==> src/rtl/imem_loader_pkg.sv <==
// imem_loader shared types and constants.
// Frame layout sizes and the loader state encoding.
package imem_loader_pkg;

    localparam int HDR_BYTES      = 2;
    localparam int BYTES_PER_WORD = 4;

    typedef enum logic [2:0] {
        S_IDLE,
        S_HDR_HI,
        S_HDR_LO,
        S_DATA,
        S_CSUM,
        S_DONE,
        S_ERROR
    } state_t;

    function automatic logic [7:0] csum_next(
        input logic [7:0] c,
        input logic [7:0] b
    );
        return c ^ b;
    endfunction

endpackage

==> src/rtl/imem_word_assembler.sv <==
// Big-endian byte-to-word assembler.
// word_done fires on the edge-cycle the last byte of a word is accepted.
module imem_word_assembler
    import imem_loader_pkg::*;
(
    input  logic        clk,
    input  logic        rst,
    input  logic        clr,
    input  logic        en,
    input  logic [7:0]  din,
    output logic [31:0] word,
    output logic        word_done
);

    localparam int CW = $clog2(BYTES_PER_WORD);

    logic [CW-1:0] cnt;
    logic [23:0]   sr;

    assign word      = {sr, din};
    assign word_done = en && (cnt == CW'(BYTES_PER_WORD - 1));

    // Byte counter and shift register; counter wraps per word.
    always_ff @(posedge clk or posedge rst) begin
        if (rst) begin
            cnt <= '0;
            sr  <= '0;
        end else if (clr) begin
            cnt <= '0;
            sr  <= '0;
        end else if (en) begin
            cnt <= cnt + 1'b1;
            sr  <= {sr[15:0], din};
        end
    end

endmodule

==> src/rtl/imem_loader.sv <==
// Instruction memory loader: framed byte stream to word writes.
// Holds the core in reset until a load finishes with a good checksum.
module imem_loader
    import imem_loader_pkg::*;
#(
    parameter int ADDR_W = 10,
    parameter int DEPTH  = 1024
) (
    input  logic              clk,
    input  logic              rst,
    input  logic              start,
    input  logic              in_valid,
    input  logic [7:0]        in_data,
    output logic              in_ready,
    output logic              mem_we,
    output logic [ADDR_W-1:0] mem_addr,
    output logic [31:0]       mem_wdata,
    output logic              busy,
    output logic              done,
    output logic              error,
    output logic              cpu_hold
);

    state_t          state;
    state_t          nstate;
    logic [15:0]     n_words;
    logic [15:0]     hdr_n;
    logic [ADDR_W:0] widx;
    logic [ADDR_W:0] widx_nxt;
    logic [7:0]      csum;
    logic            acc;
    logic            start_go;
    logic            last_word;
    logic            data_en;
    logic [31:0]     word;
    logic            word_done;

    assign acc       = in_valid && in_ready;
    assign hdr_n     = {n_words[15:8], in_data};
    assign widx_nxt  = widx + 1'b1;
    assign last_word = (16'(widx_nxt) == n_words);
    assign data_en   = acc && (state == S_DATA);
    assign start_go  = start && (state == S_IDLE ||
                                 state == S_DONE ||
                                 state == S_ERROR);

    imem_word_assembler u_asm (
        .clk       (clk),
        .rst       (rst),
        .clr       (start_go),
        .en        (data_en),
        .din       (in_data),
        .word      (word),
        .word_done (word_done)
    );

    // State register.
    always_ff @(posedge clk or posedge rst) begin
        if (rst) state <= S_IDLE;
        else     state <= nstate;
    end

    // Next-state and status decode.
    always_comb begin
        nstate   = state;
        in_ready = 1'b0;
        busy     = 1'b0;
        done     = 1'b0;
        error    = 1'b0;
        cpu_hold = 1'b1;
        unique case (state)
            S_IDLE: begin
                if (start) nstate = S_HDR_HI;
            end
            S_HDR_HI: begin
                in_ready = 1'b1;
                busy     = 1'b1;
                if (acc) nstate = S_HDR_LO;
            end
            S_HDR_LO: begin
                in_ready = 1'b1;
                busy     = 1'b1;
                if (acc) begin
                    if (hdr_n > 16'(DEPTH))  nstate = S_ERROR;
                    else if (hdr_n == 16'd0) nstate = S_CSUM;
                    else                     nstate = S_DATA;
                end
            end
            S_DATA: begin
                in_ready = 1'b1;
                busy     = 1'b1;
                if (word_done && last_word) nstate = S_CSUM;
            end
            S_CSUM: begin
                in_ready = 1'b1;
                busy     = 1'b1;
                if (acc) begin
                    if (in_data == csum) nstate = S_DONE;
                    else                 nstate = S_ERROR;
                end
            end
            S_DONE: begin
                done     = 1'b1;
                cpu_hold = 1'b0;
                if (start) nstate = S_HDR_HI;
            end
            S_ERROR: begin
                error = 1'b1;
                if (start) nstate = S_HDR_HI;
            end
            default: nstate = S_IDLE;
        endcase
    end

    // Header, word index, checksum and write-port registers.
    always_ff @(posedge clk or posedge rst) begin
        if (rst) begin
            n_words   <= '0;
            widx      <= '0;
            csum      <= '0;
            mem_we    <= 1'b0;
            mem_addr  <= '0;
            mem_wdata <= '0;
        end else begin
            mem_we <= 1'b0;
            if (start_go) begin
                n_words <= '0;
                widx    <= '0;
                csum    <= '0;
            end else begin
                if (acc) begin
                    unique case (state)
                        S_HDR_HI: begin
                            n_words[15:8] <= in_data;
                            csum <= csum_next(csum, in_data);
                        end
                        S_HDR_LO: begin
                            n_words[7:0] <= in_data;
                            csum <= csum_next(csum, in_data);
                        end
                        S_DATA: begin
                            csum <= csum_next(csum, in_data);
                        end
                        default: ;
                    endcase
                end
                if (word_done) begin
                    mem_we    <= 1'b1;
                    mem_addr  <= widx[ADDR_W-1:0];
                    mem_wdata <= word;
                    widx      <= widx_nxt;
                end
            end
        end
    end

endmodule

==> config.mk <==
export PLATFORM = ihp-sg13g2
export DESIGN_NAME = imem_loader
export DESIGN_NICKNAME = d
export VERILOG_FILES = /design/src/rtl/imem_loader_pkg.sv /design/src/rtl/imem_word_assembler.sv /design/src/rtl/imem_loader.sv
export SDC_FILE = /design/constraint.sdc
export NUM_CORES = 1
export LEC_CHECK = 0
export BUFFER_PORTS_ARGS = -buffer_cell sg13g2_buf_4
export CAP_MARGIN = 15
export CORE_MARGIN = 22
export CORE_UTILIZATION = 60
export CTS_BUF_LIST = sg13g2_buf_8
export CTS_CLUSTER_DIAMETER = 50
export DETAILED_ROUTE_END_ITERATION = 16
export GPL_ROUTABILITY_DRIVEN = 0
export GPL_TIMING_DRIVEN = 0
export PLACE_DENSITY_LB_ADDON = 0.1
export SYNTH_ARGS = -nofsm -noshare
export SYNTH_HDL_FRONTEND = slang
export SYNTH_SLANG_ARGS = --single-unit
==> constraint.sdc <==
create_clock -name clk -period 4.8 [get_ports clk]
set_input_delay 0.48 -clock clk [delete_from_list [all_inputs] [get_ports clk]]
set_output_delay 0.48 -clock clk [all_outputs]
set_load 0.01 [all_outputs]
Yosys cells after proc, flatten, opt, wreduce, memory -nomap -nowiden. Index checks and enable logic that the tools add are counted. W data, S select, Z words.

Add/sub/neg operators: 2. Equal/unequal tests: 14. Bitwise operators: 2. Reduce and logical (&&, ||, !) cells: 23. $lt $le $gt $ge: 1. Multiplexer cells: 28.

Operators with widths (count): $mux W24 (2); $mux W8 (5); $mux W16 (2); $mux W11 (2); $mux W3 (7); $eq A11 B16 Y1 (1); $gt A16 B11 Y1 const B (1); $logic_not A16 Y1 (1); $pmux W3 S5 (1); $reduce_bool A2 Y1 (6); $add A11 B1 Y11 const B (1); $eq A3 B3 Y1 const B (3); $eq A8 B8 Y1 (1); $reduce_and A2 Y1 (4); $xor A8 B8 Y8 (1); $eq A3 B2 Y1 const B (2); $mux W1 (6); $mux W2 (3); $ne A2 B2 Y1 const B (3); $reduce_or A3 Y1 (2); $logic_and A1 B1 Y1 (5); $reduce_and A5 Y1 (1); $ne A2 B1 Y1 const B (2); $reduce_or A4 Y1 (1); 6 further kinds (7).

Output and inout bits: 48. Word-level logic and storage cells: 80. Input port bits: 12. Register bits: 107.

Logic depth before layout (Yosys ltp). Gate-level depths: netlist of the first run.

Depth in word-level cells: 9. Gate-level depth with buffers: 9. Mapped depth without buffers: 6.

Cells and area by module. From an unflattened synthesis of the first run, not the netlist that was laid out.

Cell total of the unflattened synthesis: 488. Area, all modules: 9648.9 µm².

By module, submodules not included: imem_loader (area each 7219.5 µm², instances 1, cells each 365, sequential area each 3968.1 µm²); imem_word_assembler (area each 2429.5 µm², instances 1, cells each 123, sequential area each 1273.7 µm²).

Least setup slack after synthesis of the first run. Ideal clock, no wire load.

Kind: input port to flip-flop. Start point: input in_valid. End point: register state[2]. Arrival time: 1.297 ns. Slack: 3.383 ns. Setup time: 0.120 ns. Cell stages on the path: 7. Buffers on the path: 1. Required time: 4.680 ns. Cell sequence: nor2b_2 -> nand4_1 -> buf_4 -> nor4_2 -> o21ai_1 -> nor4_2 -> nand2b_1.

Cells in the longest elaborated chain, start to end: 6. Elaborated cells between the ends (all ways): 9. Classes of those cells: 4 x eq/ne; 5 x reduce/logical.

Ends and longest elaborated chain: start, declared (line imem_loader.sv:12) `input logic in_valid,`; $logic_and A1 B1 Y1 * (line imem_loader.sv:38) `assign acc = in_valid && in_ready;`; $logic_and A1 B1 Y1 (line imem_loader.sv:42) `assign data_en = acc && (state == S_DATA);`; $logic_and A1 B1 Y1 (line imem_word_assembler.sv:21) `assign word_done = en && (cnt == CW'(BYTES_PER_WORD - 1));`; $logic_and A1 B1 Y1 (line imem_loader.sv:92) `if (word_done && last_word) nstate = S_CSUM;`; $ne A2 B1 Y1 (no source line); $reduce_and A5 Y1 (no source line) *; end signal, assigned (line imem_loader.sv:60) `else state <= nstate;`; end, declared (line imem_loader.sv:24) `state_t state;`.

Mark *: on every way between the ends. The rest lies on a longest branch, timed or not. A chain may end at the register's enable or synchronous reset.

Final worst setup path of the first run.
Start point: register state[1]. End point: register mem_wdata[5].

Cells in the longest elaborated chain, start to end: 7. Elaborated cells between the ends (all ways): 17. Classes of those cells: 6 x eq/ne; 1 x mux; 1 x bitwise; 9 x reduce/logical.

Ends and longest elaborated chain: $eq A3 B2 Y1, or another cell as far along (line imem_loader.sv:42, imem_loader.sv:71); $reduce_or A4 Y1 (no source line); $mux W1 (line imem_loader.sv:71) `unique case (state)`; $logic_and A1 B1 Y1 (line imem_loader.sv:38); $logic_and A1 B1 Y1 (line imem_loader.sv:42); $logic_and A1 B1 Y1 (line imem_word_assembler.sv:21); $reduce_and A2 Y1 (no source line) *; end signal, assigned (line imem_loader.sv:150) `mem_wdata <= word;`; end, declared (line imem_loader.sv:17) `output logic [31:0] mem_wdata,`.

Marked as above.

==> impl_results.html, run 1 <==
<table>
<tr><th>Metric</th><th>Value</th></tr>
<tr><th colspan="2">Logic synthesis</th></tr>
<tr><td>Library cell occupying the most area in the post-synthesis netlist</td><td>sg13g2_dfrbpq_1</td></tr>
<tr><td>Mapped Area</td><td>9320 sq um</td></tr>
<tr><td>Leading cell type by number of instances after synthesis</td><td>sg13g2_nand2_1</td></tr>
<tr><td>Number of synthesized register bits</td><td>107</td></tr>
<tr><td>Synth warnings</td><td>1</td></tr>
<tr><td>Top cell type's share of synthesized area</td><td>56.3%</td></tr>
<tr><td>Leading post-synthesis cells by instance count</td><td>sg13g2_nand2_1 (110), sg13g2_dfrbpq_1 (107), sg13g2_a21oi_1 (45), sg13g2_mux2_1 (38), sg13g2_nor2_1 (30)</td></tr>
<tr><td>Average footprint of a synthesized cell</td><td>18.2 sq um</td></tr>
<tr><td>Count of distinct cell types in the synthesized netlist</td><td>31</td></tr>
<tr><td>Nets in the synthesized netlist</td><td>524</td></tr>
<tr><td>Predominant post-synthesis flop cell</td><td>sg13g2_dfrbpq_1</td></tr>
<tr><td>Biggest area contributors in the synthesized netlist</td><td>sg13g2_dfrbpq_1 (56%), sg13g2_nand2_1 (8.6%), sg13g2_mux2_1 (7.4%), sg13g2_a21oi_1 (4.4%), sg13g2_xnor2_1 (3.0%)</td></tr>
<tr><td>Synth Instances</td><td>512</td></tr>
<tr><td>Sequential area share after synthesis</td><td>56.3%</td></tr>
<tr><th colspan="2">GRT</th></tr>
<tr><td>Wire length of the first global-routing pass</td><td>27.0 mm</td></tr>
<tr><td>GRT Resource Usage Total</td><td>8.28%</td></tr>
<tr><td>Largest net degree at the start of global routing</td><td>17</td></tr>
<tr><td>Via count of the first global-routing pass</td><td>4069</td></tr>
<tr><td>Antenna violations before repair</td><td>0</td></tr>
<tr><td>GR Overflow Total</td><td>0</td></tr>
<tr><th colspan="2">Final layout</th></tr>
<tr><td>Final-stage net count</td><td>633</td></tr>
<tr><td>Layout Area Growth over Synthesis</td><td>15.6%</td></tr>
<tr><td>Antenna cells</td><td>0</td></tr>
<tr><td>Final standard cell count with taps included and fillers excluded</td><td>624</td></tr>
<tr><td>Fraction of layout instances using a drive strength above 1</td><td>14.6%</td></tr>
<tr><th colspan="2">Placement</th></tr>
<tr><td>Count of input and output buffers</td><td>51</td></tr>
<tr><td>HPWL after detailed placement</td><td>12.8 mm</td></tr>
<tr><td>Placed cell count</td><td>602</td></tr>
<tr><th colspan="2">Worst setup path</th></tr>
<tr><td>Setup Crit Path Kind</td><td>reg2reg</td></tr>
<tr><td>Length in cells of the worst reg-to-reg path</td><td>11</td></tr>
<tr><td>Maximum net fanout on the critical path</td><td>8</td></tr>
<tr><td>Required time of the critical path</td><td>4.91 ns</td></tr>
<tr><td>Family with the most delay on the worst path</td><td>buffers and inverters</td></tr>
<tr><td>Critical Path AT</td><td>1.89 ns</td></tr>
<tr><td>Critical path startpoint category</td><td>register</td></tr>
<tr><td>Max stage delay cell, worst path</td><td>sg13g2_dfrbpq_1</td></tr>
<tr><td>Cell count along the critical path</td><td>11</td></tr>
<tr><td>Most Frequent Cell on Critical Path</td><td>sg13g2_buf_1</td></tr>
<tr><td>CP Cell Sequence</td><td>buf_8, buf_1, and2_1, buf_8, nand4_1, buf_4, buf_2, buf_1, buf_2, buf_1, mux2_1</td></tr>
<tr><td>Worst path buffer plus inverter count</td><td>8</td></tr>
<tr><td>Capturing element type of the critical path</td><td>register</td></tr>
<tr><td>Delay of the slowest cell on the worst path</td><td>0.19 ns</td></tr>
<tr><th colspan="2">STA</th></tr>
<tr><td>Count of pins over their slew limit</td><td>0</td></tr>
<tr><td>Fin Setup TNS</td><td>0 ns</td></tr>
<tr><td>Transition at the pin with the smallest max-transition slack</td><td>0.336 ns</td></tr>
<tr><td>Final critical-path share of the clock period</td><td>37.0%</td></tr>
<tr><td>Highest clock rate</td><td>0.563 GHz</td></tr>
<tr><td>Pins over their fanout limit</td><td>1</td></tr>
<tr><td># setup viols final</td><td>0</td></tr>
<tr><td>Worst Clk Skew</td><td>0.00562 ns</td></tr>
<tr><td>RSZ-0062 raised after global routing</td><td>false</td></tr>
<tr><td>Number of hold violations in the final report</td><td>0</td></tr>
<tr><td>Hold Slack</td><td>0.293 ns</td></tr>
<tr><td>Post-layout minimum cycle time</td><td>1.78 ns</td></tr>
<tr><td>Worst slew margin relative to its limit</td><td>86.6%</td></tr>
<tr><th colspan="2">Floorplan</th></tr>
<tr><td>Effective utilization at floorplan</td><td>61.9%</td></tr>
<tr><td>Standard cell core area</td><td>15000 sq um</td></tr>
<tr><td>Die Area</td><td>28400 sq um</td></tr>
<tr><td>Vertical die dimension</td><td>169 microns</td></tr>
<tr><td>Chip width</td><td>169 microns</td></tr>
<tr><td>Floorplan row count</td><td>32</td></tr>
<tr><td>Tapcell Cnt</td><td>0</td></tr>
<tr><td>Top-Level Pins</td><td>60</td></tr>
<tr><th colspan="2">CTS</th></tr>
<tr><td>Number of clock buffers inserted by TritonCTS</td><td>17</td></tr>
<tr><td>Total number of clock tree sinks</td><td>107</td></tr>
<tr><td>Post_cts resized</td><td>0</td></tr>
<tr><td>Root buf cell</td><td>sg13g2_buf_8</td></tr>
<tr><td>Total setup buffers inserted after CTS</td><td>0</td></tr>
<tr><td>Level count of the clock H-tree</td><td>4</td></tr>
<tr><td>Clock-pin slew reported for the worst setup and hold paths after clock tree synthesis</td><td>0.03 ns</td></tr>
<tr><td>CTS tree</td><td>done</td></tr>
<tr><td>Clock Tree Buf Depth</td><td>2</td></tr>
<tr><td>Hold buffer count at cts</td><td>0</td></tr>
<tr><td>Insertion delay of the later-clocked pin in the worst-skew pair</td><td>0.23 ns</td></tr>
<tr><th colspan="2">Routing</th></tr>
<tr><td>DRC violation count after routing</td><td>0</td></tr>
<tr><td>Via density per instance</td><td>6.17</td></tr>
<tr><td>Total number of vias</td><td>3850</td></tr>
<tr><td>Routed wire length</td><td>16.6 mm</td></tr>
<tr><td>DRC violation total after the first TritonRoute iteration</td><td>221</td></tr>
<tr><td>Count of TritonRoute iterations in the first routing pass</td><td>4</td></tr>
<tr><td>Drt wl/cell</td><td>26.7 microns</td></tr>
<tr><td>Number of routed nets with antenna violations</td><td>0</td></tr>
<tr><th colspan="2">Worst hold path</th></tr>
<tr><td>Class of the most critical hold timing path</td><td>reg2reg</td></tr>
<tr><td>Number of cells on the worst hold path</td><td>2</td></tr>
<tr><th colspan="2">Pwr</th></tr>
<tr><td>Peak VDD IR</td><td>4360 uV</td></tr>
<tr><td>P_leak</td><td>338 nW</td></tr>
<tr><td>Power, Total</td><td>3.09 mW</td></tr>
<tr><td>Power per cell area</td><td>287 nW/um^2</td></tr>
<tr><th colspan="2">Flow run</th></tr>
<tr><td>Max cap viols</td><td>0</td></tr>
<tr><th colspan="2">Outcome</th></tr>
<tr><td>Outcome</td><td>finished, violations left</td></tr>
<tr><td>Failing checks</td><td>fanout limit</td></tr>
</table>
[layout make-up]
class	count	area [sq um]
Fill cell	683	4270
Multi-Input combinational cell	351	3580
Sequential cell	107	5240
Buffer	42	430
Timing Repair Buffer	90	1020
Inverter	12	65.3
Clock inverter	5	27.2
Clock buffer	17	401
[layer usage]
metal | share of wire (%) | wire, microns | track usage, % | up-vias
Metal1 | - | - | - | 1997
Metal2 | 52 | 8620 | 20.6 | 1766
Metal3 | 45 | 7460 | 13.3 | 87
Metal4 | 3.3 | 556 | 0.0638 | 0
Metal5 | 0 | 0 | 0 | -
[registers in the layout, indices dropped and copies added, names as in the netlist]
signal	cells
u_asm.sr	24
mem_wdata	32
widx	11
u_asm.cnt	2
n_words	16
csum	8
mem_addr	10
state	3
mem_we	1
[cells in the final DEF, fill, tap and decap left out, drive strengths merged]
| cell | n |
|---|---|
| buf | 149 |
| nand2 | 110 |
| dfrbpq | 107 |
| a21oi | 45 |
| mux2 | 38 |
| nor2 | 33 |
| o21ai | 28 |
| xnor2 | 19 |
| inv | 17 |
| xor2 | 14 |
| nand2b | 10 |
| nor4 | 9 |
| and2 | 8 |
| nor2b | 8 |
| nand3 | 7 |
| a221oi | 6 |
| nand4 | 4 |
| nor3 | 4 |
| or2 | 2 |
| a22oi | 2 |
| or3 | 1 |
| and3 | 1 |
| a21o | 1 |
| nand3b | 1 |
[worst paths after layout]
kind,end,from,slack [ns]
worst max-delay path,mem_wdata[5]$_DFFE_PP0P_,state[1]$_DFFE_PP0P_,3.02
worst min-delay path,mem_addr[4]$_DFFE_PP0P_,mem_addr[4]$_DFFE_PP0P_,0.29
worst max register to register,mem_wdata[5]$_DFFE_PP0P_,state[1]$_DFFE_PP0P_,3.02
worst min register to register,mem_addr[4]$_DFFE_PP0P_,mem_addr[4]$_DFFE_PP0P_,0.29
max in group asynchronous,u_asm.sr[3]$_DFFE_PP0P_,rst,3.57
min in group asynchronous,u_asm.sr[23]$_DFFE_PP0P_,rst,0.67
[power breakdown]
group          switching (mW)  internal, mW  total (mW)
Combinational           0.384         0.442       0.825
Sequential              0.134          1.66        1.79
Clock                   0.207         0.261       0.469
[cell families after synthesis]
logic type / Yosys count / synth area share, %
flops: 107 / 56.3
buf+inv: 54 / 5.32
simple gates: 198 / 17.5
compound gates: 82 / 8.41
mux: 38 / 7.40
xor+xnor: 33 / 5.14
[tightest hold or removal path: stages, from the launching register on]
cell and delay, ns:
sg13g2_dfrbpq_1 0.18, sg13g2_nand2_1 0.04, sg13g2_o21ai_1 0.04
[stage by stage]
stage	utilization, %	cell area, sq um	setup WS [ns]
finish	71.6	10800	3.02
global placement	66.9	10100	1.60
CTS	71.6	10800	3.04
floorplan	-	9320	2.27
detailed placement	68.8	10300	2.90
global route	71.6	10800	2.90
(Power assumes the default switching activity.)
==> run 2: changes to the inputs <==
--- a/config.mk
+++ b/config.mk
@@ -8,7 +8,7 @@
 export BUFFER_PORTS_ARGS = -buffer_cell sg13g2_buf_4
 export CAP_MARGIN = 15
 export CORE_MARGIN = 22
-export CORE_UTILIZATION = 60
+export CORE_UTILIZATION = 54
 export CTS_BUF_LIST = sg13g2_buf_8
 export CTS_CLUSTER_DIAMETER = 50
 export DETAILED_ROUTE_END_ITERATION = 16
==> constraint.sdc (replaced) <==
create_clock -name clk -period 1.5 [get_ports clk]
set_input_delay 0.15 -clock clk [delete_from_list [all_inputs] [get_ports clk]]
set_output_delay 0.15 -clock clk [all_outputs]
set_load 0.01 [all_outputs]
==> impl_results.html, run 2 (synthesis results as in run 1) <==
<table>
<tr><th>Metric</th><th>Value</th></tr>
<tr><th colspan="2">Worst setup path</th></tr>
<tr><td>Required time of the critical path</td><td>1.58 ns (-3.33 ns)</td></tr>
<tr><td>Maximum net fanout on the critical path</td><td>8 (unchanged)</td></tr>
<tr><td>Critical path startpoint category</td><td>register</td></tr>
<tr><td>Critical Path AT</td><td>1.51 ns (-0.38 ns)</td></tr>
<tr><td>Capturing element type of the critical path</td><td>register</td></tr>
<tr><td>Setup Crit Path Kind</td><td>reg2reg</td></tr>
<tr><th colspan="2">GRT</th></tr>
<tr><td>GR Overflow Total</td><td>0 (unchanged)</td></tr>
<tr><td>Via count of the first global-routing pass</td><td>4069 (unchanged)</td></tr>
<tr><td>Wire length of the first global-routing pass</td><td>27.1 mm (+0.21%)</td></tr>
<tr><td>GRT Resource Usage Total</td><td>7.64% (-0.65 points)</td></tr>
<tr><td>Antenna violations before repair</td><td>0 (unchanged)</td></tr>
<tr><td>Largest net degree at the start of global routing</td><td>17 (unchanged)</td></tr>
<tr><th colspan="2">STA</th></tr>
<tr><td>Final critical-path share of the clock period</td><td>95.1% (+58 points)</td></tr>
<tr><td>Number of hold violations in the final report</td><td>0 (unchanged)</td></tr>
<tr><td>Post-route worst setup slack</td><td>0.0733 ns (-2.95 ns)</td></tr>
<tr><td>Highest clock rate</td><td>0.701 GHz (+24%)</td></tr>
<tr><td>Fin Setup TNS</td><td>0 ns (unchanged)</td></tr>
<tr><td>Post-layout minimum cycle time</td><td>1.43 ns (-0.349 ns)</td></tr>
<tr><td>Transition at the pin with the smallest max-transition slack</td><td>0.313 ns (-0.0236 ns)</td></tr>
<tr><td>Pins over their fanout limit</td><td>1 (unchanged)</td></tr>
<tr><td>Worst Clk Skew</td><td>0.00829 ns (+0.00268 ns)</td></tr>
<tr><td>Worst slew margin relative to its limit</td><td>87.5% (+0.94 points)</td></tr>
<tr><td>RSZ-0062 raised after global routing</td><td>true</td></tr>
<tr><td># setup viols final</td><td>0 (unchanged)</td></tr>
<tr><td>Count of pins over their slew limit</td><td>0 (unchanged)</td></tr>
<tr><th colspan="2">CTS</th></tr>
<tr><td>Level count of the clock H-tree</td><td>4 (unchanged)</td></tr>
<tr><td>Clock-pin slew reported for the worst setup and hold paths after clock tree synthesis</td><td>0.03 ns (about the same)</td></tr>
<tr><td>Root buf cell</td><td>sg13g2_buf_8</td></tr>
<tr><td>Clock Tree Buf Depth</td><td>2 (unchanged)</td></tr>
<tr><td>Number of clock buffers inserted by TritonCTS</td><td>17 (unchanged)</td></tr>
<tr><td>Total number of clock tree sinks</td><td>107 (unchanged)</td></tr>
<tr><td>CTS tree</td><td>done</td></tr>
<tr><td>Insertion delay of the later-clocked pin in the worst-skew pair</td><td>0.23 ns (about the same)</td></tr>
<tr><td>Hold buffer count at cts</td><td>0 (unchanged)</td></tr>
<tr><th colspan="2">Routing</th></tr>
<tr><td>DRC violation count after routing</td><td>0 (unchanged)</td></tr>
<tr><td>DRC violation total after the first TritonRoute iteration</td><td>180 (-19%)</td></tr>
<tr><td>Routed wl Metal3</td><td>7.47 mm (+0.17%)</td></tr>
<tr><td>Count of TritonRoute iterations in the first routing pass</td><td>4 (unchanged)</td></tr>
<tr><td>Routed length on Metal4</td><td>285 microns (-49%)</td></tr>
<tr><td>Top layer used by detailed routing</td><td>Metal4</td></tr>
<tr><td>Drt wl/cell</td><td>26.8 microns (+0.56%)</td></tr>
<tr><td>Metal2 layer wirelength in the final routing</td><td>9.07 mm (+5.3%)</td></tr>
<tr><td>Number of routed nets with antenna violations</td><td>0 (unchanged)</td></tr>
<tr><td>Total number of vias</td><td>3870 (+0.52%)</td></tr>
<tr><td>Via density per instance</td><td>6.16 (-0.12%)</td></tr>
<tr><td>Routed wire length</td><td>16.8 mm (+1.2%)</td></tr>
<tr><th colspan="2">Outcome</th></tr>
<tr><td>Outcome</td><td>finished, violations left</td></tr>
<tr><td>Failing checks</td><td>fanout limit</td></tr>
<tr><th colspan="2">Pwr</th></tr>
<tr><td>Peak VDD IR</td><td>12700 uV (+190%)</td></tr>
<tr><td>P_leak</td><td>444 nW (+31%)</td></tr>
<tr><td>Power per cell area</td><td>914 nW/um^2 (+220%)</td></tr>
<tr><th colspan="2">Placement</th></tr>
<tr><td>Worst setup slack after placement</td><td>-0.238 ns (-3.14 ns)</td></tr>
<tr><td>HPWL after detailed placement</td><td>12.8 mm (about the same)</td></tr>
<tr><td>Count of input and output buffers</td><td>51 (unchanged)</td></tr>
<tr><th colspan="2">Floorplan</th></tr>
<tr><td>Tapcell Cnt</td><td>0 (unchanged)</td></tr>
<tr><td>Floorplan row count</td><td>34 (+6.3%)</td></tr>
<tr><td>Vertical die dimension</td><td>175 microns (+4.0%)</td></tr>
<tr><td>Die Area</td><td>30700 sq um (+8.2%)</td></tr>
<tr><td>Top-Level Pins</td><td>60 (unchanged)</td></tr>
<tr><td>Chip width</td><td>175 microns (+4.0%)</td></tr>
<tr><td>Standard cell core area</td><td>16800 sq um (+12%)</td></tr>
<tr><td>Effective utilization at floorplan</td><td>55.3% (-6.6 points)</td></tr>
<tr><th colspan="2">Final layout</th></tr>
<tr><td>Most common cell after layout, fill and taps aside</td><td>sg13g2_nand2_1</td></tr>
<tr><td>Fraction of layout instances using a drive strength above 1</td><td>16.7% (+2.1 points)</td></tr>
<tr><td>Final-stage net count</td><td>637 (+0.63%)</td></tr>
<tr><td>Antenna cells</td><td>0 (unchanged)</td></tr>
<tr><td>Number of flip-flops in the largest register</td><td>32 (unchanged)</td></tr>
<tr><td>Layout Area Growth over Synthesis</td><td>16.6%</td></tr>
<tr><td>Top flop regs</td><td>mem_wdata: 32 flops, u_asm.sr: 24 flops, n_words: 16 flops</td></tr>
<tr><td>Layout filler cell count</td><td>820 (+20%)</td></tr>
<tr><td>Register bank with the most flops</td><td>mem_wdata</td></tr>
<tr><td>Commonest cells after routing, fill and taps aside</td><td>sg13g2_nand2_1 (110), sg13g2_dfrbpq_1 (106), sg13g2_buf_1 (61), sg13g2_buf_4 (56), sg13g2_a21oi_1 (45)</td></tr>
<tr><th colspan="2">Flow run</th></tr>
<tr><td>Max cap viols</td><td>0 (unchanged)</td></tr>
<tr><th colspan="2">Worst hold path</th></tr>
<tr><td>Class of the most critical hold timing path</td><td>in2reg</td></tr>
</table>
## run 2: cell types whose count changed in the layout (fill, tap and decap cells not counted), sizes merged
| cell | change |
|---|---|
| buf | +4 |
## run 2: routing by layer
layer   vias up  GRT usage (%)
Metal1     2008              -
Metal2     1803           19.2
Metal3       59           12.0
Metal4        0          0.177
Metal5        -              0
## run 2: through the flow
step                      hold slack [ns]  utilization [%]  instance area (sq um)  instances  power [mW]
after CTS                           0.210             64.2                  10800        627        9.95
after detailed placement            0.282             61.4                  10300        603        8.42
after floorplan                     0.277                -                   9320        512        7.35
final                               0.216             64.5                  10900        628        9.93
after global placement              0.276             59.7                  10100        563        8.26
after global routing                0.215             64.5                  10900        628        10.4
## run 2: worst max-delay path, stage by stage, from the launching register on
cell	delay, ns
sg13g2_dfrbpq_1	0.19
sg13g2_buf_8	0.08
sg13g2_nand4_1	0.12
sg13g2_buf_4	0.13
sg13g2_nor4_2	0.14
sg13g2_xnor2_1	0.10
sg13g2_a221oi_1	0.18
sg13g2_nor4_2	0.08
sg13g2_buf_2	0.11
sg13g2_nor4_2	0.15
## run 2: path summary, 6_finish.rpt
check	start	endpoint	slack, ns	cells after the start
setup reg to reg	widx[3]$_DFFE_PP0P_	state[0]$_DFFE_PP0P_	0.07	9
hold reg to reg	mem_addr[9]$_DFFE_PP0P_	mem_addr[9]$_DFFE_PP0P_	0.29	2
hold / removal	in_data[0]	n_words[8]$_DFFE_PP0P_	0.22	3
min in group asynchronous	rst	u_asm.sr[6]$_DFFE_PP0P_	0.29	3
max in group asynchronous	rst	mem_addr[7]$_DFFE_PP0P_	0.35	6
setup / recovery	widx[3]$_DFFE_PP0P_	state[0]$_DFFE_PP0P_	0.07	9
## run 2: power breakdown
part	switching [mW]	total [mW]	internal, mW
clock network	0.675	1.51	0.837
registers	0.437	5.75	5.31
logic	1.22	2.67	1.45
## run 2: what timing repair did
item                                    in CTS  in global routing
pin swaps                                    1                  6
resized for setup                            9                  8
setup buffers                                2                  1
endpoints found under the setup margin      39                 73
cloned                                       0                  0
## run 2: area by class of cell
type,instances,area (sq um),area share (%)
inverter,12,67.1,0.618
timing repair buffer,94,1090,10.1
clock inverter,5,27.2,0.251
sequential,107,5240,48.3
buffer,42,437,4.02
clock buffer,17,401,3.69
multi-input combinational,351,3600,33.1
